This design was run with modified .lib files in place of the original ASAP7 PDK's. Gate delays, capacitances and power were changed (see the excerpt below), so these are not the results of the original ASAP7. The PDK's .lef, .gds and wire RC files are unchanged.

### src/rtl/spi_flash_responder.sv
// SPI mode-0 flash target emulator: oversampled SPI front end, command decoder
// and byte-wide memory port for read, program, erase, ID, status and power-down.
module spi_flash_responder #(
    parameter logic [23:0] JEDEC_ID = 24'hEF4016
) (
    input  logic        clk_48mhz,
    input  logic        reset,
    input  logic        spi_cs,
    input  logic        spi_sck,
    input  logic        spi_mosi,
    output logic        spi_miso,
    output logic [23:0] mem_addr,
    output logic        mem_rd,
    input  logic [7:0]  mem_rdata,
    output logic        mem_wr,
    output logic [7:0]  mem_wdata,
    output logic        mem_erase,
    output logic        powered_down
);

    typedef enum logic [3:0] {
        IDLE, CMD, ADDR, DUMMY, RDATA, WDATA, STAT, JEDEC, IGNORE
    } state_t;

    state_t      state;
    logic [1:0]  cs_sync, sck_sync, mosi_sync;
    logic        cs_q, sck_q;
    logic        cs_s, sck_s, mosi_s;
    logic        cs_rise, cs_fall, sck_rise, sck_fall;
    logic [2:0]  bit_cnt;
    logic [5:0]  bit_total;
    logic [7:0]  rx_shift, rx_byte;
    logic [7:0]  tx_shift, tx_next, load_byte;
    logic        load_pending;
    logic [7:0]  cmd;
    logic [23:0] addr;
    logic [1:0]  addr_cnt;
    logic [1:0]  id_idx;
    logic        wel, pd_pending;
    logic        rd_q;
    logic [7:0]  rdata_q;

    assign cs_s      = cs_sync[1];
    assign sck_s     = sck_sync[1];
    assign mosi_s    = mosi_sync[1];
    assign cs_rise   = cs_s & ~cs_q;
    assign cs_fall   = ~cs_s & cs_q;
    assign sck_rise  = sck_s & ~sck_q;
    assign sck_fall  = ~sck_s & sck_q;
    assign rx_byte   = {rx_shift[6:0], mosi_s};
    assign load_byte = (state == RDATA) ? rdata_q : tx_next;

    always_ff @(posedge clk_48mhz) begin
        if (reset) begin
            cs_sync   <= 2'b11;
            sck_sync  <= '0;
            mosi_sync <= '0;
            cs_q      <= 1'b1;
            sck_q     <= 1'b0;
        end else begin
            cs_sync   <= {cs_sync[0], spi_cs};
            sck_sync  <= {sck_sync[0], spi_sck};
            mosi_sync <= {mosi_sync[0], spi_mosi};
            cs_q      <= cs_s;
            sck_q     <= sck_s;
        end
    end

    always_ff @(posedge clk_48mhz) begin
        if (reset) begin
            state        <= IDLE;
            spi_miso     <= 1'b0;
            mem_addr     <= '0;
            mem_rd       <= 1'b0;
            mem_wr       <= 1'b0;
            mem_wdata    <= '0;
            mem_erase    <= 1'b0;
            powered_down <= 1'b0;
            bit_cnt      <= '0;
            bit_total    <= '0;
            rx_shift     <= '0;
            tx_shift     <= '0;
            tx_next      <= '0;
            load_pending <= 1'b0;
            cmd          <= '0;
            addr         <= '0;
            addr_cnt     <= '0;
            id_idx       <= '0;
            wel          <= 1'b0;
            pd_pending   <= 1'b0;
            rd_q         <= 1'b0;
            rdata_q      <= '0;
        end else begin
            mem_rd    <= 1'b0;
            mem_wr    <= 1'b0;
            mem_erase <= 1'b0;
            rd_q      <= mem_rd;
            if (rd_q)
                rdata_q <= mem_rdata;

            // cs rise is checked first so it overrides a byte completing in the same cycle
            if (cs_rise) begin
                state        <= IDLE;
                bit_cnt      <= '0;
                bit_total    <= '0;
                rx_shift     <= '0;
                tx_shift     <= '0;
                spi_miso     <= 1'b0;
                load_pending <= 1'b0;
                if (cmd == 8'h20 && wel && bit_total == 6'd32) begin
                    mem_erase <= 1'b1;
                    mem_addr  <= {addr[23:12], 12'h000};
                end
                if (cmd == 8'h02 || cmd == 8'h20)
                    wel <= 1'b0;
                if (pd_pending)
                    powered_down <= 1'b1;
                pd_pending <= 1'b0;
                cmd        <= '0;
            end else if (state == IDLE) begin
                if (cs_fall) begin
                    state     <= CMD;
                    bit_cnt   <= '0;
                    bit_total <= '0;
                    rx_shift  <= '0;
                    addr_cnt  <= '0;
                end
            end else if (sck_rise) begin
                bit_cnt  <= bit_cnt + 3'd1;
                rx_shift <= rx_byte;
                if (bit_total != 6'h3F)
                    bit_total <= bit_total + 6'd1;
                if (bit_cnt == 3'd7) begin
                    case (state)
                        CMD: begin
                            if (powered_down && rx_byte != 8'hAB) begin
                                state <= IGNORE;
                                cmd   <= 8'hFF;
                            end else begin
                                cmd   <= rx_byte;
                                state <= IGNORE;
                                case (rx_byte)
                                    8'h03, 8'h0B, 8'h02, 8'h20: begin
                                        state    <= ADDR;
                                        addr_cnt <= '0;
                                    end
                                    8'h9F: begin
                                        state        <= JEDEC;
                                        tx_next      <= JEDEC_ID[23:16];
                                        id_idx       <= 2'd1;
                                        load_pending <= 1'b1;
                                    end
                                    8'h05: begin
                                        state        <= STAT;
                                        tx_next      <= {6'b0, wel, 1'b0};
                                        load_pending <= 1'b1;
                                    end
                                    8'h06:   wel          <= 1'b1;
                                    8'h04:   wel          <= 1'b0;
                                    8'hB9:   pd_pending   <= 1'b1;
                                    8'hAB:   powered_down <= 1'b0;
                                    default: ;
                                endcase
                            end
                        end
                        ADDR: begin
                            addr     <= {addr[15:0], rx_byte};
                            addr_cnt <= addr_cnt + 2'd1;
                            if (addr_cnt == 2'd2) begin
                                case (cmd)
                                    8'h03: begin
                                        state        <= RDATA;
                                        mem_rd       <= 1'b1;
                                        mem_addr     <= {addr[15:0], rx_byte};
                                        load_pending <= 1'b1;
                                    end
                                    8'h0B:   state <= DUMMY;
                                    8'h02:   state <= WDATA;
                                    default: state <= IGNORE;
                                endcase
                            end
                        end
                        DUMMY: begin
                            state        <= RDATA;
                            mem_rd       <= 1'b1;
                            mem_addr     <= addr;
                            load_pending <= 1'b1;
                        end
                        RDATA: begin
                            addr         <= addr + 24'd1;
                            mem_rd       <= 1'b1;
                            mem_addr     <= addr + 24'd1;
                            load_pending <= 1'b1;
                        end
                        WDATA: begin
                            if (wel) begin
                                mem_wr    <= 1'b1;
                                mem_wdata <= rx_byte;
                                mem_addr  <= addr;
                            end
                            addr[7:0] <= addr[7:0] + 8'd1;
                        end
                        STAT: begin
                            tx_next      <= {6'b0, wel, 1'b0};
                            load_pending <= 1'b1;
                        end
                        JEDEC: begin
                            case (id_idx)
                                2'd1:    tx_next <= JEDEC_ID[15:8];
                                2'd2:    tx_next <= JEDEC_ID[7:0];
                                default: tx_next <= '0;
                            endcase
                            if (id_idx != 2'd3)
                                id_idx <= id_idx + 2'd1;
                            load_pending <= 1'b1;
                        end
                        default: ;
                    endcase
                end
            end else if (sck_fall) begin
                if (state == RDATA || state == STAT || state == JEDEC) begin
                    if (load_pending) begin
                        tx_shift     <= load_byte;
                        spi_miso     <= load_byte[7];
                        load_pending <= 1'b0;
                    end else begin
                        tx_shift <= {tx_shift[6:0], 1'b0};
                        spi_miso <= tx_shift[6];
                    end
                end else begin
                    spi_miso <= 1'b0;
                end
            end
        end
    end

endmodule

### config.mk
export PLATFORM = asap7
export DESIGN_NAME = spi_flash_responder
export DESIGN_NICKNAME = d
export VERILOG_FILES = /design/src/rtl/spi_flash_responder.sv
export SDC_FILE = /design/constraint.sdc
export NUM_CORES = 1
export LEC_CHECK = 0
export BC_NLDM_LIB_FILES = /design/modified/asap7sc7p5t_AO_RVT_FF_nldm_211120.lib /design/modified/asap7sc7p5t_INVBUF_RVT_FF_nldm_220122.lib /design/modified/asap7sc7p5t_OA_RVT_FF_nldm_211120.lib /design/modified/asap7sc7p5t_SIMPLE_RVT_FF_nldm_211120.lib /design/modified/asap7sc7p5t_SEQ_RVT_FF_nldm_220123.lib
export BUFFER_PORTS_ARGS = -buffer_cell BUFx2_ASAP7_75t_R
export CORE_MARGIN = 0.75
export CORE_UTILIZATION = 45
export CORNER = BC
export CTS_CLUSTER_SIZE = 8
export DETAILED_ROUTE_END_ITERATION = 12
export PLACE_DENSITY = 0.62
export SYNTH_ARGS = -nofsm -noshare
export SYNTH_HDL_FRONTEND = slang
export SYNTH_SLANG_ARGS = --single-unit
### constraint.sdc
# times in ps, capacitances in fF
create_clock -name clk_48mhz -period 200 [get_ports clk_48mhz]
set_input_delay 40 -clock clk_48mhz [delete_from_list [all_inputs] [get_ports clk_48mhz]]
set_output_delay 40 -clock clk_48mhz [all_outputs]
set_load 0.5 [all_outputs]
### asap7_excerpts/config.mk
# Some lines of asap7/config.mk
# A value set with ?= is a default, which the design's own settings replace.
export DONT_USE_CELLS          = *x1p*_ASAP7* *xp*_ASAP7*
export DONT_USE_CELLS          += SDF* ICG*
export MIN_ROUTING_LAYER       ?= M2
export MIN_CLK_ROUTING_LAYER   ?= M4
export MAX_ROUTING_LAYER       ?= M7
### asap7_excerpts/tech.lef
# Some lines of asap7/lef/asap7_tech_1x_201209.lef
LAYER M2
  TYPE ROUTING ;
  DIRECTION HORIZONTAL ;
  WIDTH 0.018 ;
  PITCH 0.045 0.036 ;
END M2
LAYER M3
  TYPE ROUTING ;
  DIRECTION VERTICAL ;
  PITCH 0.036 ;
  WIDTH 0.018 ;
END M3
LAYER M4
  TYPE ROUTING ;
  DIRECTION HORIZONTAL ;
  PITCH 0.048 ;
  WIDTH 0.024 ;
END M4
LAYER M5
  TYPE ROUTING ;
  DIRECTION VERTICAL ;
  PITCH 0.048 ;
  WIDTH 0.024 ;
END M5
LAYER M6
  TYPE ROUTING ;
  DIRECTION HORIZONTAL ;
  PITCH 0.064 ;
  WIDTH 0.032 ;
END M6
LAYER M7
  TYPE ROUTING ;
  DIRECTION VERTICAL ;
  PITCH 0.064 ;
  WIDTH 0.032 ;
  TYPE ROUTING ;
  DIRECTION VERTICAL ;
END M7
# Some lines of asap7/lef/asap7sc7p5t_28_R_1x_220121a.lef
SITE asap7sc7p5t
  CLASS CORE ;
  SIZE 0.054 BY 0.270 ;
END asap7sc7p5t
### asap7_excerpts/setRC.tcl
# Some lines of asap7/setRC.tcl
# Resistance in kohm and capacitance in fF, per um of wire. Final timing uses extracted values instead.
set_layer_rc -layer M2 -resistance 4.62311E-02 -capacitance 1.84542E-01
set_layer_rc -layer M3 -resistance 3.63251E-02 -capacitance 1.53955E-01
set_layer_rc -layer M4 -resistance 2.03083E-02 -capacitance 1.89434E-01
set_layer_rc -layer M5 -resistance 1.93005E-02 -capacitance 1.71593E-01
set_layer_rc -layer M6 -resistance 1.18619E-02 -capacitance 1.76146E-01
set_layer_rc -layer M7 -resistance 1.25311E-02 -capacitance 1.47030E-01
set_wire_rc -signal -resistance 3.23151E-02 -capacitance 1.73323E-01
set_wire_rc -clock -resistance 5.13971E-02 -capacitance 1.44549E-01
### asap7_excerpts/modified/cells.lib
/* modified .lib (not the original values) */
/* Excerpt of the modified library that the flow read. Cells: for some kinds of gate, the type with
   the most total area after synthesis of the first run. Some cells of the worst setup path after
   synthesis of the first run are included. Delay tables are given for some arcs of that path, cut
   to the rows and columns near its slews and loads. Where several tables fit an arc's edges, the
   slowest sets its delay; tables that set no delay on this path are left out. The other tables are
   samples, cut to their first index points. All files have the units and conditions of the first.
   Other cells, attributes and tables are omitted. */
/* /design/modified/asap7sc7p5t_AO_RVT_FF_nldm_211120.lib (modified) */
library (asap7sc7p5t_AO_RVT_FF_nldm_211120) {
  delay_model : table_lookup;
  capacitive_load_unit (1,ff);
  leakage_power_unit : "1pW";
  time_unit : "1ps";
  voltage_unit : "1V";
  input_threshold_pct_fall : 50;
  input_threshold_pct_rise : 50;
  nom_voltage : 0.77;
  output_threshold_pct_fall : 50;
  output_threshold_pct_rise : 50;
  slew_lower_threshold_pct_fall : 10;
  slew_lower_threshold_pct_rise : 10;
  slew_upper_threshold_pct_fall : 90;
  slew_upper_threshold_pct_rise : 90;
  lu_table_template (delay_template_7x7_x1) {
    variable_1 : input_net_transition;
    variable_2 : total_output_net_capacitance;
  }
  cell (AO21x1_ASAP7_75t_R) {
    area : 0.08748;
    leakage_power () {
      value : 68.8927;
    }
    pin (Y) {
      direction : output;
      function : "(A1 * A2) + (B)";
      max_capacitance : 46.08;
    }
    pin (A1) {
      direction : input;
      capacitance : 0.570407;
      rise_capacitance : 0.570407;
      fall_capacitance : 0.562669;
    }
    pin (A2) {
      direction : input;
      capacitance : 0.583439;
      rise_capacitance : 0.583439;
      fall_capacitance : 0.583281;
    }
    pin (B) {
      direction : input;
      capacitance : 0.583706;
      rise_capacitance : 0.576673;
      fall_capacitance : 0.583706;
    }
  }
  cell (AO33x2_ASAP7_75t_R) {
    area : 0.1458;
    pin (Y) {
      direction : output;
      function : "(A1 * A2 * A3) + (B1 * B2 * B3)";
      max_capacitance : 92.16;
      timing () {
        related_pin : "A2";
        timing_sense : positive_unate;
        timing_type : combinational;
        when : "(A1 * A3 * B1 * B2 * !B3)";
        cell_fall (delay_template_7x7_x1) {
          index_1 ("10, 20, 40");
          index_2 ("1.44, 2.88, 5.76");
          values ( \
            "22.0276, 24.218, 27.693", \
            "23.6786, 25.8759, 29.3442", \
            "27.127, 29.2963, 32.7741" \
          );
        }
      }
    }
    pin (A1) {
      direction : input;
      capacitance : 0.502184;
      rise_capacitance : 0.497682;
      fall_capacitance : 0.502184;
    }
    pin (A2) {
      direction : input;
      capacitance : 0.442952;
      rise_capacitance : 0.442952;
      fall_capacitance : 0.440479;
    }
    pin (A3) {
      direction : input;
      capacitance : 0.473696;
      rise_capacitance : 0.473696;
      fall_capacitance : 0.47052;
    }
    pin (B1) {
      direction : input;
      capacitance : 0.533012;
      rise_capacitance : 0.532636;
      fall_capacitance : 0.533012;
    }
    pin (B2) {
      direction : input;
      capacitance : 0.479405;
      rise_capacitance : 0.479405;
      fall_capacitance : 0.473103;
    }
    pin (B3) {
      direction : input;
      capacitance : 0.499076;
      rise_capacitance : 0.499076;
      fall_capacitance : 0.491994;
    }
  }
}
/* /design/modified/asap7sc7p5t_INVBUF_RVT_FF_nldm_220122.lib (modified) */
library (asap7sc7p5t_INVBUF_RVT_FF_nldm_211120) {
  lu_table_template (delay_template_7x7_x1) {
    variable_1 : input_net_transition;
    variable_2 : total_output_net_capacitance;
  }
  cell (BUFx2_ASAP7_75t_R) {
    area : 0.0729;
    leakage_power () {
      value : 60.0152;
    }
    pin (Y) {
      direction : output;
      function : "A";
      max_capacitance : 92.16;
    }
    pin (A) {
      direction : input;
      capacitance : 0.519338;
      rise_capacitance : 0.519338;
      fall_capacitance : 0.519035;
    }
  }
  cell (BUFx6f_ASAP7_75t_R) {
    area : 0.1458;
    pin (Y) {
      direction : output;
      function : "A";
      max_capacitance : 184.32;
      timing () {
        related_pin : "A";
        timing_sense : positive_unate;
        timing_type : combinational;
        cell_fall (delay_template_7x7_x1) {
          index_1 ("5, 10");
          index_2 ("2.88, 5.76, 11.52, 23.04");
          values ( \
            "10.4959, 11.9637, 14.4303, 18.806", \
            "12.0286, 13.4857, 15.9705, 20.3374" \
          );
        }
      }
    }
    pin (A) {
      direction : input;
      capacitance : 1.19984;
      rise_capacitance : 1.19984;
      fall_capacitance : 1.19666;
    }
  }
  cell (INVx1_ASAP7_75t_R) {
    area : 0.04374;
    leakage_power () {
      value : 34.8993;
    }
    pin (Y) {
      direction : output;
      function : "!A";
      max_capacitance : 46.08;
      timing () {
        related_pin : "A";
        timing_sense : negative_unate;
        timing_type : combinational;
        cell_rise (delay_template_7x7_x1) {
          index_1 ("5, 10, 20");
          index_2 ("0.72, 1.44, 2.88");
          values ( \
            "3.03736, 4.19227, 6.45377", \
            "3.90171, 5.17572, 7.42704", \
            "5.12494, 6.81721, 9.48384" \
          );
        }
      }
    }
    pin (A) {
      direction : input;
      capacitance : 0.854645;
      rise_capacitance : 0.854598;
      fall_capacitance : 0.854645;
    }
  }
}
/* /design/modified/asap7sc7p5t_OA_RVT_FF_nldm_211120.lib (modified) */
library (asap7sc7p5t_OA_RVT_FF_nldm_211120) {
  lu_table_template (delay_template_7x7_x1) {
    variable_1 : input_net_transition;
    variable_2 : total_output_net_capacitance;
  }
  power_lut_template (power_template_7x7_x1) {
    variable_1 : input_transition_time;
    variable_2 : total_output_net_capacitance;
  }
  cell (OA211x2_ASAP7_75t_R) {
    area : 0.11664;
    leakage_power () {
      value : 141.732;
    }
    pin (Y) {
      direction : output;
      function : "(A1 * B * C) + (A2 * B * C)";
      max_capacitance : 92.16;
      internal_power () {
        related_pin : "C";
        when : "(!A1 * A2 * B)";
        rise_power (power_template_7x7_x1) {
          index_1 ("5, 10");
          index_2 ("1.44, 2.88, 5.76");
          values ( \
            "0.251546, 0.258122, 0.268243", \
            "0.249213, 0.255566, 0.265775" \
          );
        }
      }
    }
    pin (A1) {
      direction : input;
      capacitance : 0.573636;
      rise_capacitance : 0.568837;
      fall_capacitance : 0.573636;
    }
    pin (A2) {
      direction : input;
      capacitance : 0.604644;
      rise_capacitance : 0.604271;
      fall_capacitance : 0.604644;
    }
    pin (B) {
      direction : input;
      capacitance : 0.463238;
      rise_capacitance : 0.463238;
      fall_capacitance : 0.456108;
    }
    pin (C) {
      direction : input;
      capacitance : 0.474097;
      rise_capacitance : 0.474097;
      fall_capacitance : 0.465491;
    }
  }
  cell (OAI22x1_ASAP7_75t_R) {
    area : 0.1458;
    pin (Y) {
      direction : output;
      function : "(!A1 * !A2) + (!B1 * !B2)";
      max_capacitance : 46.08;
      timing () {
        related_pin : "A2";
        timing_sense : negative_unate;
        timing_type : combinational;
        when : "(!A1 * B1 * !B2)";
        cell_rise (delay_template_7x7_x1) {
          index_1 ("10, 20, 40");
          index_2 ("0.72, 1.44");
          values ( \
            "4.70126, 5.74584", \
            "5.88311, 7.22719", \
            "7.55409, 9.29747" \
          );
        }
      }
    }
    pin (A1) {
      direction : input;
      capacitance : 1.2695;
      rise_capacitance : 1.25217;
      fall_capacitance : 1.2695;
    }
    pin (A2) {
      direction : input;
      capacitance : 1.4153;
      rise_capacitance : 1.4153;
      fall_capacitance : 1.41428;
    }
    pin (B1) {
      direction : input;
      capacitance : 1.17065;
      rise_capacitance : 1.16919;
      fall_capacitance : 1.17065;
    }
    pin (B2) {
      direction : input;
      capacitance : 1.32422;
      rise_capacitance : 1.32422;
      fall_capacitance : 1.30678;
    }
  }
}
/* /design/modified/asap7sc7p5t_SIMPLE_RVT_FF_nldm_211120.lib (modified) */
library (asap7sc7p5t_SIMPLE_RVT_FF_nldm_250407) {
  lu_table_template (delay_template_7x7) {
    variable_1 : input_net_transition;
    variable_2 : total_output_net_capacitance;
  }
  power_lut_template (power_template_7x7) {
    variable_1 : input_transition_time;
    variable_2 : total_output_net_capacitance;
  }
  cell (AND2x2_ASAP7_75t_R) {
    area : 0.08748;
    cell_leakage_power : 61.231;
    leakage_power () {
      value : 61.231;
    }
    pin (Y) {
      direction : output;
      function : "(A * B)";
      max_capacitance : 92.16;
    }
    pin (A) {
      direction : input;
      capacitance : 0.520285;
      rise_capacitance : 0.520285;
      fall_capacitance : 0.509897;
    }
    pin (B) {
      direction : input;
      capacitance : 0.53085;
      rise_capacitance : 0.530048;
      fall_capacitance : 0.53085;
    }
  }
  cell (AND3x2_ASAP7_75t_R) {
    area : 0.10206;
    pin (Y) {
      direction : output;
      function : "(A * B * C)";
      max_capacitance : 92.16;
      timing () {
        related_pin : "B";
        timing_sense : positive_unate;
        timing_type : combinational;
        cell_fall (delay_template_7x7) {
          index_1 ("10, 20");
          index_2 ("2.88, 5.76");
          values ( \
            "15.2197, 18.6537", \
            "18.1112, 21.5601" \
          );
        }
      }
    }
    pin (A) {
      direction : input;
      capacitance : 0.601796;
      rise_capacitance : 0.601004;
      fall_capacitance : 0.601796;
    }
    pin (B) {
      direction : input;
      capacitance : 0.563348;
      rise_capacitance : 0.563348;
      fall_capacitance : 0.553242;
    }
    pin (C) {
      direction : input;
      capacitance : 0.593877;
      rise_capacitance : 0.593877;
      fall_capacitance : 0.582982;
    }
  }
  cell (NAND2x1_ASAP7_75t_R) {
    area : 0.08748;
    cell_leakage_power : 82.5158;
    leakage_power () {
      value : 82.5158;
    }
    pin (Y) {
      direction : output;
      function : "(!A) + (!B)";
      max_capacitance : 46.08;
      timing () {
        related_pin : "A";
        timing_sense : negative_unate;
        timing_type : combinational;
        cell_rise (delay_template_7x7) {
          index_1 ("5, 10, 20");
          index_2 ("0.72, 1.44, 2.88");
          values ( \
            "6.5917, 8.29362, 11.6019", \
            "7.98488, 9.69697, 13.0278", \
            "10.4502, 12.4873, 15.9494" \
          );
        }
      }
      internal_power () {
        related_pin : "B";
        rise_power (power_template_7x7) {
          index_1 ("5, 10");
          index_2 ("0.72, 1.44, 2.88");
          values ( \
            "0.194244, 0.212372, 0.228958", \
            "0.177162, 0.19289, 0.211183" \
          );
        }
      }
    }
    pin (A) {
      direction : input;
      capacitance : 0.992662;
      rise_capacitance : 0.992662;
      fall_capacitance : 0.961685;
    }
    pin (B) {
      direction : input;
      capacitance : 0.994106;
      rise_capacitance : 0.992625;
      fall_capacitance : 0.994106;
    }
  }
  cell (NOR2x1_ASAP7_75t_R) {
    area : 0.08748;
    cell_leakage_power : 48.1665;
    leakage_power () {
      value : 48.1665;
    }
    pin (Y) {
      direction : output;
      function : "(!A * !B)";
      max_capacitance : 46.08;
    }
    pin (A) {
      direction : input;
      capacitance : 0.99139;
      rise_capacitance : 0.958003;
      fall_capacitance : 0.99139;
    }
    pin (B) {
      direction : input;
      capacitance : 1.00481;
      rise_capacitance : 1.00481;
      fall_capacitance : 1.00303;
    }
  }
  cell (NOR3x2_ASAP7_75t_R) {
    area : 0.2916;
    pin (Y) {
      direction : output;
      function : "(!A * !B * !C)";
      max_capacitance : 92.16;
      timing () {
        related_pin : "C";
        timing_sense : negative_unate;
        timing_type : combinational;
        cell_fall (delay_template_7x7) {
          index_1 ("10, 20");
          index_2 ("1.44, 2.88");
          values ( \
            "6.85577, 8.05653", \
            "8.69891, 9.97822" \
          );
        }
      }
    }
    pin (A) {
      direction : input;
      capacitance : 2.63943;
      rise_capacitance : 2.63943;
      fall_capacitance : 2.62985;
    }
    pin (B) {
      direction : input;
      capacitance : 2.58025;
      rise_capacitance : 2.49002;
      fall_capacitance : 2.58025;
    }
    pin (C) {
      direction : input;
      capacitance : 2.39501;
      rise_capacitance : 2.29768;
      fall_capacitance : 2.39501;
    }
  }
  cell (OR3x1_ASAP7_75t_R) {
    area : 0.08748;
    cell_leakage_power : 44.4121;
    leakage_power () {
      value : 44.4121;
    }
    pin (Y) {
      direction : output;
      function : "(A) + (B) + (C)";
      max_capacitance : 46.08;
      timing () {
        related_pin : "A";
        timing_sense : positive_unate;
        timing_type : combinational;
        cell_rise (delay_template_7x7) {
          index_1 ("5, 10");
          index_2 ("0.72, 1.44, 2.88");
          values ( \
            "4.79305, 5.79173, 7.66358", \
            "5.46826, 6.46819, 8.34365" \
          );
        }
      }
    }
    pin (A) {
      direction : input;
      capacitance : 0.705991;
      rise_capacitance : 0.705991;
      fall_capacitance : 0.704664;
    }
    pin (B) {
      direction : input;
      capacitance : 0.662242;
      rise_capacitance : 0.649577;
      fall_capacitance : 0.662242;
    }
    pin (C) {
      direction : input;
      capacitance : 0.697969;
      rise_capacitance : 0.683816;
      fall_capacitance : 0.697969;
    }
  }
  cell (XNOR2x2_ASAP7_75t_R) {
    area : 0.16038;
    cell_leakage_power : 106.512;
    leakage_power () {
      value : 106.512;
    }
    pin (Y) {
      direction : output;
      function : "(A * B) + (!A * !B)";
      max_capacitance : 92.16;
      timing () {
        related_pin : "A";
        timing_sense : non_unate;
        timing_type : combinational;
        cell_rise (delay_template_7x7) {
          index_1 ("5, 10, 20");
          index_2 ("1.44, 2.88");
          values ( \
            "17.0029, 18.8622", \
            "17.9504, 19.8141", \
            "19.6086, 21.4699" \
          );
        }
      }
    }
    pin (A) {
      direction : input;
      capacitance : 0.930726;
      rise_capacitance : 0.925214;
      fall_capacitance : 0.930726;
    }
    pin (B) {
      direction : input;
      capacitance : 0.872332;
      rise_capacitance : 0.872332;
      fall_capacitance : 0.789667;
    }
  }
}
/* /design/modified/asap7sc7p5t_SEQ_RVT_FF_nldm_220123.lib (modified) */
library (asap7sc7p5t_SEQ_RVT_FF_nldm_220123) {
  lu_table_template (delay_template_7x7) {
    variable_1 : input_net_transition;
    variable_2 : total_output_net_capacitance;
  }
  power_lut_template (passive_power_template_7x1) {
    variable_1 : input_transition_time;
  }
  cell (DFFHQNx1_ASAP7_75t_R) {
    area : 0.2916;
    leakage_power () {
      value : 120.558;
    }
    pin (QN) {
      direction : output;
      function : "IQN";
      max_capacitance : 46.08;
      timing () {
        related_pin : "CLK";
        timing_sense : non_unate;
        timing_type : rising_edge;
        cell_rise (delay_template_7x7) {
          index_1 ("5, 10");
          index_2 ("0.72, 1.44, 2.88");
          values ( \
            "31.3921, 34.4902, 39.5556", \
            "32.8549, 35.9159, 40.9871" \
          );
        }
      }
    }
    pin (CLK) {
      direction : input;
      capacitance : 0.459369;
      rise_capacitance : 0.455355;
      fall_capacitance : 0.459369;
      internal_power () {
        when : "(!D * !QN)";
        fall_power (passive_power_template_7x1) {
          index_1 ("5, 10");
          values ( \
            "0.642345, 0.63716" \
          );
        }
      }
    }
    pin (D) {
      direction : input;
      capacitance : 0.546788;
      rise_capacitance : 0.546788;
      fall_capacitance : 0.544945;
    }
    ff (IQN,IQNN) {
      clocked_on : "CLK";
      next_state : "!D";
    }
  }
}
(results with the modified .lib)
# Cells and area after synthesis of the first run, for the excerpt's cell types
[synth_cell_usage]
columns = ["cell", "count", "area_um2"]
rows = [
  ["DFFHQNx1", 125, 36.450],
  ["OA211x2", 61, 7.115],
  ["NAND2x1", 80, 6.998],
  ["BUFx2", 69, 5.030],
  ["OR3x1", 54, 4.724],
  ["AO21x1", 48, 4.199],
  ["INVx1", 88, 3.849],
  ["AND2x2", 35, 3.062],
  ["NOR2x1", 25, 2.187],
  ["OAI22x1", 14, 2.041],
  ["XNOR2x2", 4, 0.642],
  ["AO33x2", 3, 0.437],
  ["BUFx6f", 3, 0.437],
  ["NOR3x2", 1, 0.292],
  ["AND3x2", 1, 0.102],
  ["types not in the excerpt (24)", 272, 31.741],
  ["total", 883, 109.306],
]

# Slew, load and delay along the worst setup path after synthesis of the first run
# OpenSTA, ideal clock, no wires.
[synth_launch]
path_kind = "register -> register"
launch_clk_at_ps = 0.0
[synth_arcs]
columns = ["cell", "arc", "edges", "in_slew_ps", "output_load_fF", "cell_delay_ps", "out_arrival_ps"]
rows = [
  ["DFFHQNx1", "CLK to QN", "rise to rise", 0.0, 1.20, 32.0, 32.0],
  ["BUFx6f", "A to Y", "rise to rise", 14.7, 6.40, 14.4, 46.4],
  ["AND4x1", "D to Y", "rise to rise", 8.9, 0.98, 21.4, 67.8],
  ["BUFx4f", "A to Y", "rise to rise", 11.4, 7.78, 16.2, 84.0],
  ["NOR3x2", "C to Y", "rise to fall", 13.3, 1.76, 7.7, 91.7],
  ["AND3x2", "B to Y", "fall to fall", 10.4, 4.41, 17.2, 108.9],
  ["AO33x2", "A2 to Y", "fall to fall", 12.9, 1.20, 22.1, 131.1],
  ["BUFx6f", "A to Y", "fall to fall", 7.8, 6.02, 12.9, 144.0],
  ["BUFx6f", "A to Y", "fall to fall", 7.7, 11.78, 15.3, 159.3],
  ["OAI22x1", "A2 to Y", "fall to rise", 12.1, 1.00, 5.4, 164.7],
  ["AND2x4", "B to Y", "rise to rise", 9.7, 0.55, 12.5, 177.2],
]
[synth_path_end]
arrival_ps = 177.2
required_ps = 186.2
setup_slack_ps = 9.0

(results with the modified .lib)
==> flow_metrics.py, run 1 <==
metrics = {
    "final_layout": {
        "drive_gt1_share_pct": 34.7,
        "layout.nets": 943,
        "syn2layout_area_growth_pct": 10.3,
        "final_area_um2": 121,
        "antenna-diode-count": 0,
        "final_cell_mix": "DFFHQNx1 (125), INVx1 (88), NAND2x1 (80)",
        "layout_commonest_cell": "DFFHQNx1",
        "postLayoutCoreUtil_pct": 50.4,
        "nFillCells": 1295,
        "layoutNonFillerInstCount": 1056,
    },
    "cts": {
        "cts_buffers": 17,
        "cts.sinks": 125,
        "clk_pin_slew_ps": 10,
        "cts_tree": "done",
        "cts_buffer_depth": 2,
        "ctsRootBufferMaster": "BUFx4",
        "cts_setup_buffers": 0,
        "h-tree-depth": 4,
        "clk_latency_ps": 53,
    },
    "global_route": {
        "grt_pass1_vias": 7447,
        "grt_max_degree": 50,
        "grt_pass1_wl_mm": 3.89,
        "grt-ovfl-total": 0,
        "grt_use_total_pct": 10.6,
    },
    "worst_setup_path": {
        "cp_data_arrival_time_ps": 235,
        "crit_chain": "BUFx3, INVx1, AND3x1, BUFx6f, AND3x1, NAND2x1, OA211x2",
        "cp.required_ps": 247,
        "end_kind": "flop",
        "crit_top_cell": "AND3x1",
        "worst_setup_path_start_kind": "flop",
        "cp_slowest_stage_delay_ps": 39,
        "crit_slowest_cell": "AND3x1",
        "worstSetupPathType": "reg2reg",
        "cp_max_fo": 25,
    },
    "flow_run": {
        "cap_violations": 0,
    },
    "synth": {
        "synthDistinctLibCells": 39,
        "synth_area_leaders": "DFFHQNx1 (33%), OA211x2 (6.5%), NAND2x1 (6.4%)",
        "yosys.area.top_type": "DFFHQNx1",
        "ys_warn_count": 1,
        "syn_nets": 896,
        "netlist_area_um2": 109,
        "yosysTopAreaCellShare_pct": 33.3,
        "syn_area_per_cell_um2": 0.124,
        "ys_seq_area_share_pct": 33.3,
        "syn_inst": 883,
        "synth-seq-cells": 125,
    },
    "route": {
        "wire_per_inst_um": 2.38,
        "drc": 0,
        "drt-m2-wl_mm": 1.04,
        "detail_route.iter0.violations": 251,
        "viasPerCell": 7.95,
        "routed-wl-m4_um": 226,
        "totalWireLength_mm": 2.51,
        "vias": 8398,
        "firstDrtPassIters": 4,
        "wl_m3_mm": 1.19,
        "ant_nets": 0,
    },
    "sta": {
        "min_period_ps": 188,
        "worst_pin_slew_ps": 90.4,
        "slew_violations": 0,
        "hold_slack_ps": 6.66,
        "finalClockSkew_ps": 4.10,
        "tns_ps": 0,
        "setup_viol_count_final": 0,
        "slew_headroom_pct": 71.7,
        "fin_crit_sh_pct": 94.2,
        "hold_violations": 0,
        "fmax_mhz": 5310,
        "grt_setup_unrepaired": "no",
    },
    "die": {
        "fp-row-count": 57,
        "die-height_um": 17.1,
        "dieArea_um2": 292,
        "coreArea_um2": 239,
        "pin_count": 50,
        "start_util_pct": 45.7,
        "die_w_um": 17.1,
    },
    "placement": {
        "gp_congestion": 0.626,
        "place_area_um2": 114,
        "dpl.cell_count": 1012,
        "port_buffers": 49,
        "dpl.hpwl_mm": 1.76,
    },
    "min_path": {
        "min_path_type": "in2reg",
    },
    "power_and_ir_drop": {
        "vdd_ir_drop_max_uv": 5350,
        "power_density_mw_per_mm2": 16100,
        "power_leakage_uw": 0.0726,
    },
    "outcome": {
        "status": "completed",
    },
}
[power by group]
part           leakage, uW  switching, uW  internal, uW
Sequential          0.0164           3.15           836
Clock              0.00337            380           646
Combinational       0.0528           51.8          29.6
[cells in the mapped netlist]
library cell and n:
DFFHQNx1 125, INVx1 88, NAND2x1 80, BUFx2 69
OA211x2 61, OR3x1 54, AO21x1 48, OA21x2 47
AND2x2 35, AND3x1 31, AOI21x1 31, OR4x1 31
NOR2x1 25, AOI211x1 22, OR2x2 19, AND4x1 16
OAI22x1 14, OAI21x1 12, OR5x1 10, AND5x1 8
AO221x1 8, AND2x4 7, OA33x2 6, AOI221x1 4
BUFx3 4, XNOR2x2 4, AO33x2 3, BUFx6f 3
NAND3x1 3, NOR3x1 3, AO32x1 2, OA222x2 2
OA31x2 2, AND3x2 1, AO222x2 1, BUFx4f 1
NOR3x2 1, OA22x2 1, XOR2x2 1
[state kept, by name, indices dropped and copies added, names as in the netlist, 2 cells and up]
register / cells
tx_next: 5
cs_sync: 2
bit_total: 6
rdata_q: 8
rx_shift: 7
id_idx: 2
state: 4
cmd: 8
bit_cnt: 3
mem_addr: 24
mosi_sync: 2
addr_cnt: 2
tx_shift: 7
sck_sync: 2
addr: 24
mem_wdata: 8
[logic make-up after synthesis]
kind of cell / after synthesis / synth area share, %
AND/OR/NAND/NOR: 324 / 28.0
AO/OA/AOI/OAI: 264 / 29.0
buffers and inverters: 165 / 8.95
flip-flops: 125 / 33.3
XOR/XNOR: 5 / 0.734
[path summary, 6_finish.rpt]
kind	end	startpoint	slack, ps	cells after the start
setup reg to reg	mem_wdata[6]	state[2]	12	7
hold reg to reg	mosi_sync[1]	mosi_sync[0]	24	1
hold / removal	sck_q	reset	7	3
setup / recovery	mem_wdata[6]	state[2]	12	7
[routing by layer]
layer	track usage [%]	up-vias	share of wire (%)
M1	-	3256	-
M2	26.4	4618	41
M6	0	0	0
M3	20.5	462	47
M4	2.33	62	9.0
M7	0	-	0
M5	2.29	0	2.3
[timing repair]
action / 4_1_cts / 5_1_grt
setup endpoints to repair: 0 / 0
gates resized for setup: 0 / 0
hold buffers: 13 / 0
hold endpoints to repair: 12 / 0
[cell type report]
type	instances	area, um2	share of cell area [%]
clock buffer	25	4.77	3.95
clock inverter	6	0.408	0.339
inverter	88	3.85	3.19
multi-input combinational	593	63.1	52.3
sequential	125	36.5	30.2
tap	114	3.32	2.76
timing repair buffer	105	8.69	7.21
[per-stage QoR]
step                      total power [uW]  setup slack, ps
after floorplan                        923             9.02
after global placement                 939             15.4
after detailed placement               939             14.2
after CTS                             1960             13.9
after global routing                  1990             7.89
final                                 1950             11.7
[worst max-delay path: cells and delay by family, from the launching register on]
kind	cells	cell delay [ps]
buf+inv	3	54
compound gates	1	14
flops	1	34
simple gates	3	69
(Power assumes the default switching activity.)
==> run 2: changes to the inputs <==
==> constraint.sdc (replaced) <==
# times in ps, capacitances in fF
create_clock -name clk_48mhz -period 220 [get_ports clk_48mhz]
set_input_delay 44 -clock clk_48mhz [delete_from_list [all_inputs] [get_ports clk_48mhz]]
set_output_delay 44 -clock clk_48mhz [all_outputs]
set_load 0.5 [all_outputs]
(results with the modified .lib)
==> run 2 against run 1 <==
Setup slack lost 0.36 ps. Register-to-register slack is essentially flat. Sequential cell count is the same. Routed wire length shrank 0.72%. Clock power shrank 5%. First-iteration DRC count shrank 13%.
==> flow_metrics.py, run 2 (same netlist as run 1, synthesis figures left out) <==
metrics = {
    "sta": {
        "slew_violations": 0,
        "tns_ps": 0,
        "min_period_ps": 209,
        "grt_setup_unrepaired": "no",
        "worst_pin_slew_ps": 125,
        "finalClockSkew_ps": 6.79,
        "fmax_mhz": 4790,
        "fin_crit_sh_pct": 94.9,
        "slew_headroom_pct": 60.9,
        "hold_violations": 0,
        "hold_slack_ps": 5.77,
        "setup_viol_count_final": 0,
    },
    "worst_setup_path": {
        "timing.rr.start": "state[2]",
        "end_kind": "flop",
        "worst_setup_path_start_kind": "flop",
        "r2r_end": "mem_addr[22]",
        "reg2reg_depth": 6,
        "cp_data_arrival_time_ps": 248,
        "cp_max_fo": 16,
        "rrSetupSlack_ps": 11,
        "cp.required_ps": 259,
        "worstSetupPathType": "reg2reg",
    },
    "die": {
        "coreArea_um2": 239,
        "pin_count": 50,
        "die-height_um": 17.1,
        "fp-row-count": 57,
        "die_w_um": 17.1,
        "dieArea_um2": 292,
        "start_util_pct": 45.7,
    },
    "final_layout": {
        "layoutNonFillerInstCount": 1041,
        "multi_input_area_um2": 63.1,
        "final_cell_mix": "DFFHQNx1 (125), INVx1 (88), NAND2x1 (80)",
        "layout.nets": 928,
        "drive_gt1_share_pct": 33.7,
        "layout_commonest_cell": "DFFHQNx1",
        "syn2layout_area_growth_pct": 9.16,
        "nFillCells": 1269,
        "register_area_um2": 36.5,
        "antenna-diode-count": 0,
        "reg_top3": "addr (24), mem_addr (24)",
    },
    "route": {
        "vias": 8398,
        "detail_route.iter0.violations": 218,
        "totalWireLength_mm": 2.50,
        "viasPerCell": 8.07,
        "drc": 0,
        "ant_nets": 0,
        "firstDrtPassIters": 4,
        "wire_per_inst_um": 2.40,
    },
    "global_route": {
        "grtUsagem2_pct": 25.8,
        "grt_pass1_vias": 7516,
        "grt_pass1_wl_mm": 3.86,
        "m3_usage_pct": 20.8,
        "grt_max_degree": 43,
        "grt_use_m4_pct": 2.34,
        "grt_use_total_pct": 10.5,
        "grt.busiest_layer": "M2",
        "grt-ovfl-total": 0,
    },
    "cts": {
        "clk_pin_slew_ps": 12,
        "h-tree-depth": 4,
        "clk_latency_ps": 56,
        "cts.sinks": 125,
        "ctsRootBufferMaster": "BUFx4",
        "cts_buffers": 17,
        "cts_buffer_depth": 2,
        "cts_resized": 0,
        "cts_tree": "done",
    },
    "min_path": {
        "hp-start": "spi_cs",
        "worstHoldEndpoint": "cs_sync[0]",
        "worstHoldPathCells": 3,
        "min_path_type": "in2reg",
    },
    "placement": {
        "dpl.cell_count": 999,
        "gp_congestion": 0.603,
        "dpl.hpwl_mm": 1.75,
        "port_buffers": 49,
    },
    "outcome": {
        "status": "completed",
    },
    "power_and_ir_drop": {
        "power_leakage_uw": 0.0711,
        "power_density_mw_per_mm2": 15200,
        "vdd_ir_drop_max_uv": 5280,
    },
    "flow_run": {
        "cap_violations": 0,
    },
}
## run 2: worst max path at each step
stage / cells past startpoint / startpoint / to / slack, ps
after global placement: 6 / state[2] / mem_addr[10] / 21
after CTS: 6 / state[2] / mem_addr[22] / 16
after global routing: 6 / state[2] / mem_addr[22] / 6
after floorplan: 10 / state[0] / mem_addr[11] / 29
after detailed placement: 6 / state[2] / mem_addr[10] / 18
final: 6 / state[2] / mem_addr[22] / 11
## run 2: critical path, cell delays in order (launching register included)
cell	delay, ps
DFFHQNx1	43
AND4x1	37
NOR3x2	19
AND3x2	23
AO33x2	40
AND4x1	18
AOI211x1	7
## run 2: what timing repair did
| item | 4_1_cts | 5_1_grt |
|---|---|---|
| endpoints found under the setup margin | 0 | 0 |
| hold buffers | 11 | 0 |
| setup buffers | 0 | 0 |
| endpoints found under the hold margin | 11 | 0 |
## run 2: area by class of cell
type | instances | area share, %
clock buffers | 23 | 4.08
clock inverters | 8 | 0.489
inverters | 88 | 3.23
multi-input cells | 593 | 52.9
flip-flops and latches | 125 | 30.5
well taps | 114 | 2.79
repair buffers | 90 | 6.01
## run 2: layer usage
metal | share of wire, % | wire, um | up-vias
M7 | 0 | 0 | -
M6 | 0 | 0 | 0
M5 | 1.6 | 41 | 0
M4 | 8.6 | 214 | 53
M3 | 48 | 1210 | 475
M2 | 41 | 1030 | 4644
M1 | - | - | 3226
## run 2: power breakdown
part / leakage, uW / switching, uW / internal, uW
registers: 0.0164 / 3.09 / 760
clock network: 0.00365 / 363 / 616
logic: 0.0511 / 46.4 / 24.9
## run 2: through the flow
stage / worst slack, ps / utilization (%) / power, uW / area [um2]
finish: 11.3 / 49.9 / 1810 / 119
CTS: 16.4 / 49.9 / 1820 / 119
global route: 5.92 / 49.9 / 1850 / 119
detailed placement: 18.2 / 47.2 / 852 / 113
global placement: 20.7 / 47.2 / 852 / 113
floorplan: 29.0 / - / 839 / 109
==> run 3: changes to the inputs <==
--- a/config.mk
+++ b/config.mk
@@ -8,11 +8,11 @@
 export BC_NLDM_LIB_FILES = /design/modified/asap7sc7p5t_AO_RVT_FF_nldm_211120.lib /design/modified/asap7sc7p5t_INVBUF_RVT_FF_nldm_220122.lib /design/modified/asap7sc7p5t_OA_RVT_FF_nldm_211120.lib /design/modified/asap7sc7p5t_SIMPLE_RVT_FF_nldm_211120.lib /design/modified/asap7sc7p5t_SEQ_RVT_FF_nldm_220123.lib
 export BUFFER_PORTS_ARGS = -buffer_cell BUFx2_ASAP7_75t_R
 export CORE_MARGIN = 0.75
-export CORE_UTILIZATION = 45
+export CORE_UTILIZATION = 59
 export CORNER = BC
 export CTS_CLUSTER_SIZE = 8
 export DETAILED_ROUTE_END_ITERATION = 12
-export PLACE_DENSITY = 0.62
+export PLACE_DENSITY = 0.78
 export SYNTH_ARGS = -nofsm -noshare
 export SYNTH_HDL_FRONTEND = slang
 export SYNTH_SLANG_ARGS = --single-unit
(results with the modified .lib)
==> run 3 against run 2 <==
Sequential share of layout area up 0.15 points. Via count is 3.7% higher. Sequential power about the same. Largest cell class unchanged. Critical path type unchanged. Highest routed layer unchanged. Power up 1.7%.
==> flow_metrics.py, run 3 (same netlist as run 1, synthesis figures left out) <==
metrics = {
    "outcome": {
        "status": "completed",
    },
    "global_route": {
        "grt_pass1_vias": 7879,
        "grt_use_total_pct": 13.1,
        "grt_max_degree": 43,
        "grt-ovfl-total": 0,
        "grt_pass1_wl_mm": 3.87,
    },
    "cts": {
        "ctsRootBufferMaster": "BUFx4",
        "cts_resized": 0,
        "h-tree-depth": 4,
        "cts_tree": "done",
        "clk_latency_ps": 54,
        "cts_buffer_depth": 2,
        "cts.sinks": 125,
        "clk_pin_slew_ps": 10,
        "cts_setup_buffers": 0,
        "cts_hold_buf": 7,
        "cts_buffers": 17,
    },
    "final_layout": {
        "nFillCells": 886,
        "layoutNonFillerInstCount": 1023,
        "reg_top3": "addr (24), mem_addr (24)",
        "multi_input_area_um2": 63.1,
        "syn2layout_area_growth_pct": 8.63,
        "register_area_um2": 36.5,
        "layout_commonest_cell": "DFFHQNx1",
        "layout.nets": 923,
        "final_cell_mix": "DFFHQNx1 (125), INVx1 (88), NAND2x1 (80)",
        "antenna-diode-count": 0,
        "drive_gt1_share_pct": 33.4,
    },
    "die": {
        "dieArea_um2": 228,
        "coreArea_um2": 183,
        "pin_count": 50,
        "start_util_pct": 59.7,
        "fp-row-count": 50,
        "die_w_um": 15.1,
        "die-height_um": 15.1,
    },
    "placement": {
        "dpl.cell_count": 980,
        "dpl.hpwl_mm": 1.70,
        "post-place-ws_ps": 25.1,
        "port_buffers": 49,
        "gp_congestion": 0.657,
    },
    "worst_setup_path": {
        "cp.required_ps": 260,
        "cp_max_fo": 16,
        "cp_data_arrival_time_ps": 242,
        "worstSetupPathType": "reg2reg",
        "worst_setup_path_start_kind": "flop",
        "end_kind": "flop",
    },
    "power_and_ir_drop": {
        "vdd_ir_drop_max_uv": 6930,
        "pwr-share-comb_pct": 3.9,
        "power_uw": 1840,
        "power.share.sequential_pct": 41.4,
        "p_switching_uw": 406,
        "power_leakage_uw": 0.0709,
        "p_sw_share_pct": 22.0,
        "internal-power_uw": 1440,
        "power_density_mw_per_mm2": 15500,
        "p_clk_share_pct": 54.7,
    },
    "sta": {
        "grt_setup_unrepaired": "no",
        "fmax_mhz": 4960,
        "slew_headroom_pct": 60.5,
        "tns_ps": 0,
        "worst_pin_slew_ps": 126,
        "setup_viol_count_final": 0,
        "finalClockSkew_ps": 3.91,
        "slew_violations": 0,
        "min_period_ps": 202,
        "hold_violations": 0,
        "final.setup.worst_slack_ps": 18.3,
        "fin_crit_sh_pct": 91.7,
    },
    "route": {
        "routed-wl-m4_um": 300,
        "drc": 0,
        "wl_m3_mm": 1.22,
        "viasPerCell": 8.51,
        "detail_route.iter0.violations": 258,
        "vias": 8707,
        "wire_per_inst_um": 2.41,
        "totalWireLength_mm": 2.47,
        "firstDrtPassIters": 6,
        "ant_nets": 0,
        "top_layer": "M5",
        "drt-m2-wl_um": 874,
    },
    "flow_run": {
        "cap_violations": 0,
    },
    "min_path": {
        "min_path_type": "in2reg",
    },
}
[run 3: cell count changes in the layout (fill, tap and decap cells not counted), sizes merged]
cell  previous run  this run
BUF            113       109
[run 3: path summary, 6_finish.rpt]
| path | cells past startpoint | slack, ps | to | startpoint |
|---|---|---|---|---|
| hold / removal | 3 | 8 | cs_sync[0] | spi_cs |
| setup / recovery | 7 | 18 | mem_addr[22] | state[1] |
| hold reg to reg | 1 | 26 | sck_sync[1] | sck_sync[0] |
| setup reg to reg | 7 | 18 | mem_addr[22] | state[1] |
[run 3: area by class of cell]
type,count,share of cell area [%]
clock inverters,8,0.442
multi-input cells,593,53.1
repair buffers,85,5.67
inverters,88,3.24
clock buffers,24,4.37
well taps,100,2.46
flip-flops and latches,125,30.7
[run 3: worst max-delay path, cell delays in order, from the launching register on]
cell and delay [ps]:
DFFHQNx1 36, BUFx3 23, INVx1 15, AND3x1 37, OAI21x1 8, AO33x2 38
AND4x1 18, AOI211x1 7
[run 3: metal layers]
layer  GRT usage [%]  vias to the layer above
M7                 0                        -
M6                 0                        0
M5              3.32                        0
M4              4.14                       84
M3              26.6                      751
M2              29.6                     4655
M1                 -                     3217
[run 3: power by group through the flow]
stage | logic [uW] | clock network, uW | registers (uW)
2_1_floorplan | 55.7 | 0 | 784
3_3_place_gp | 65.7 | 0 | 784
3_5_place_dp | 66.2 | 0 | 784
4_1_cts | 69.1 | 1010 | 764
5_1_grt | 74.0 | 1040 | 763
6_report | 71.6 | 1010 | 764
[run 3: through the flow]
stage / area (um2) / util (%) / hold WS (ps)
5_1_grt: 119 / 64.9 / 5.68
3_5_place_dp: 112 / 61.3 / 27.1
4_1_cts: 118 / 64.7 / 0.0393
6_report: 119 / 64.9 / 7.78
2_1_floorplan: 109 / - / 26.9
3_3_place_gp: 112 / 61.3 / 27.0
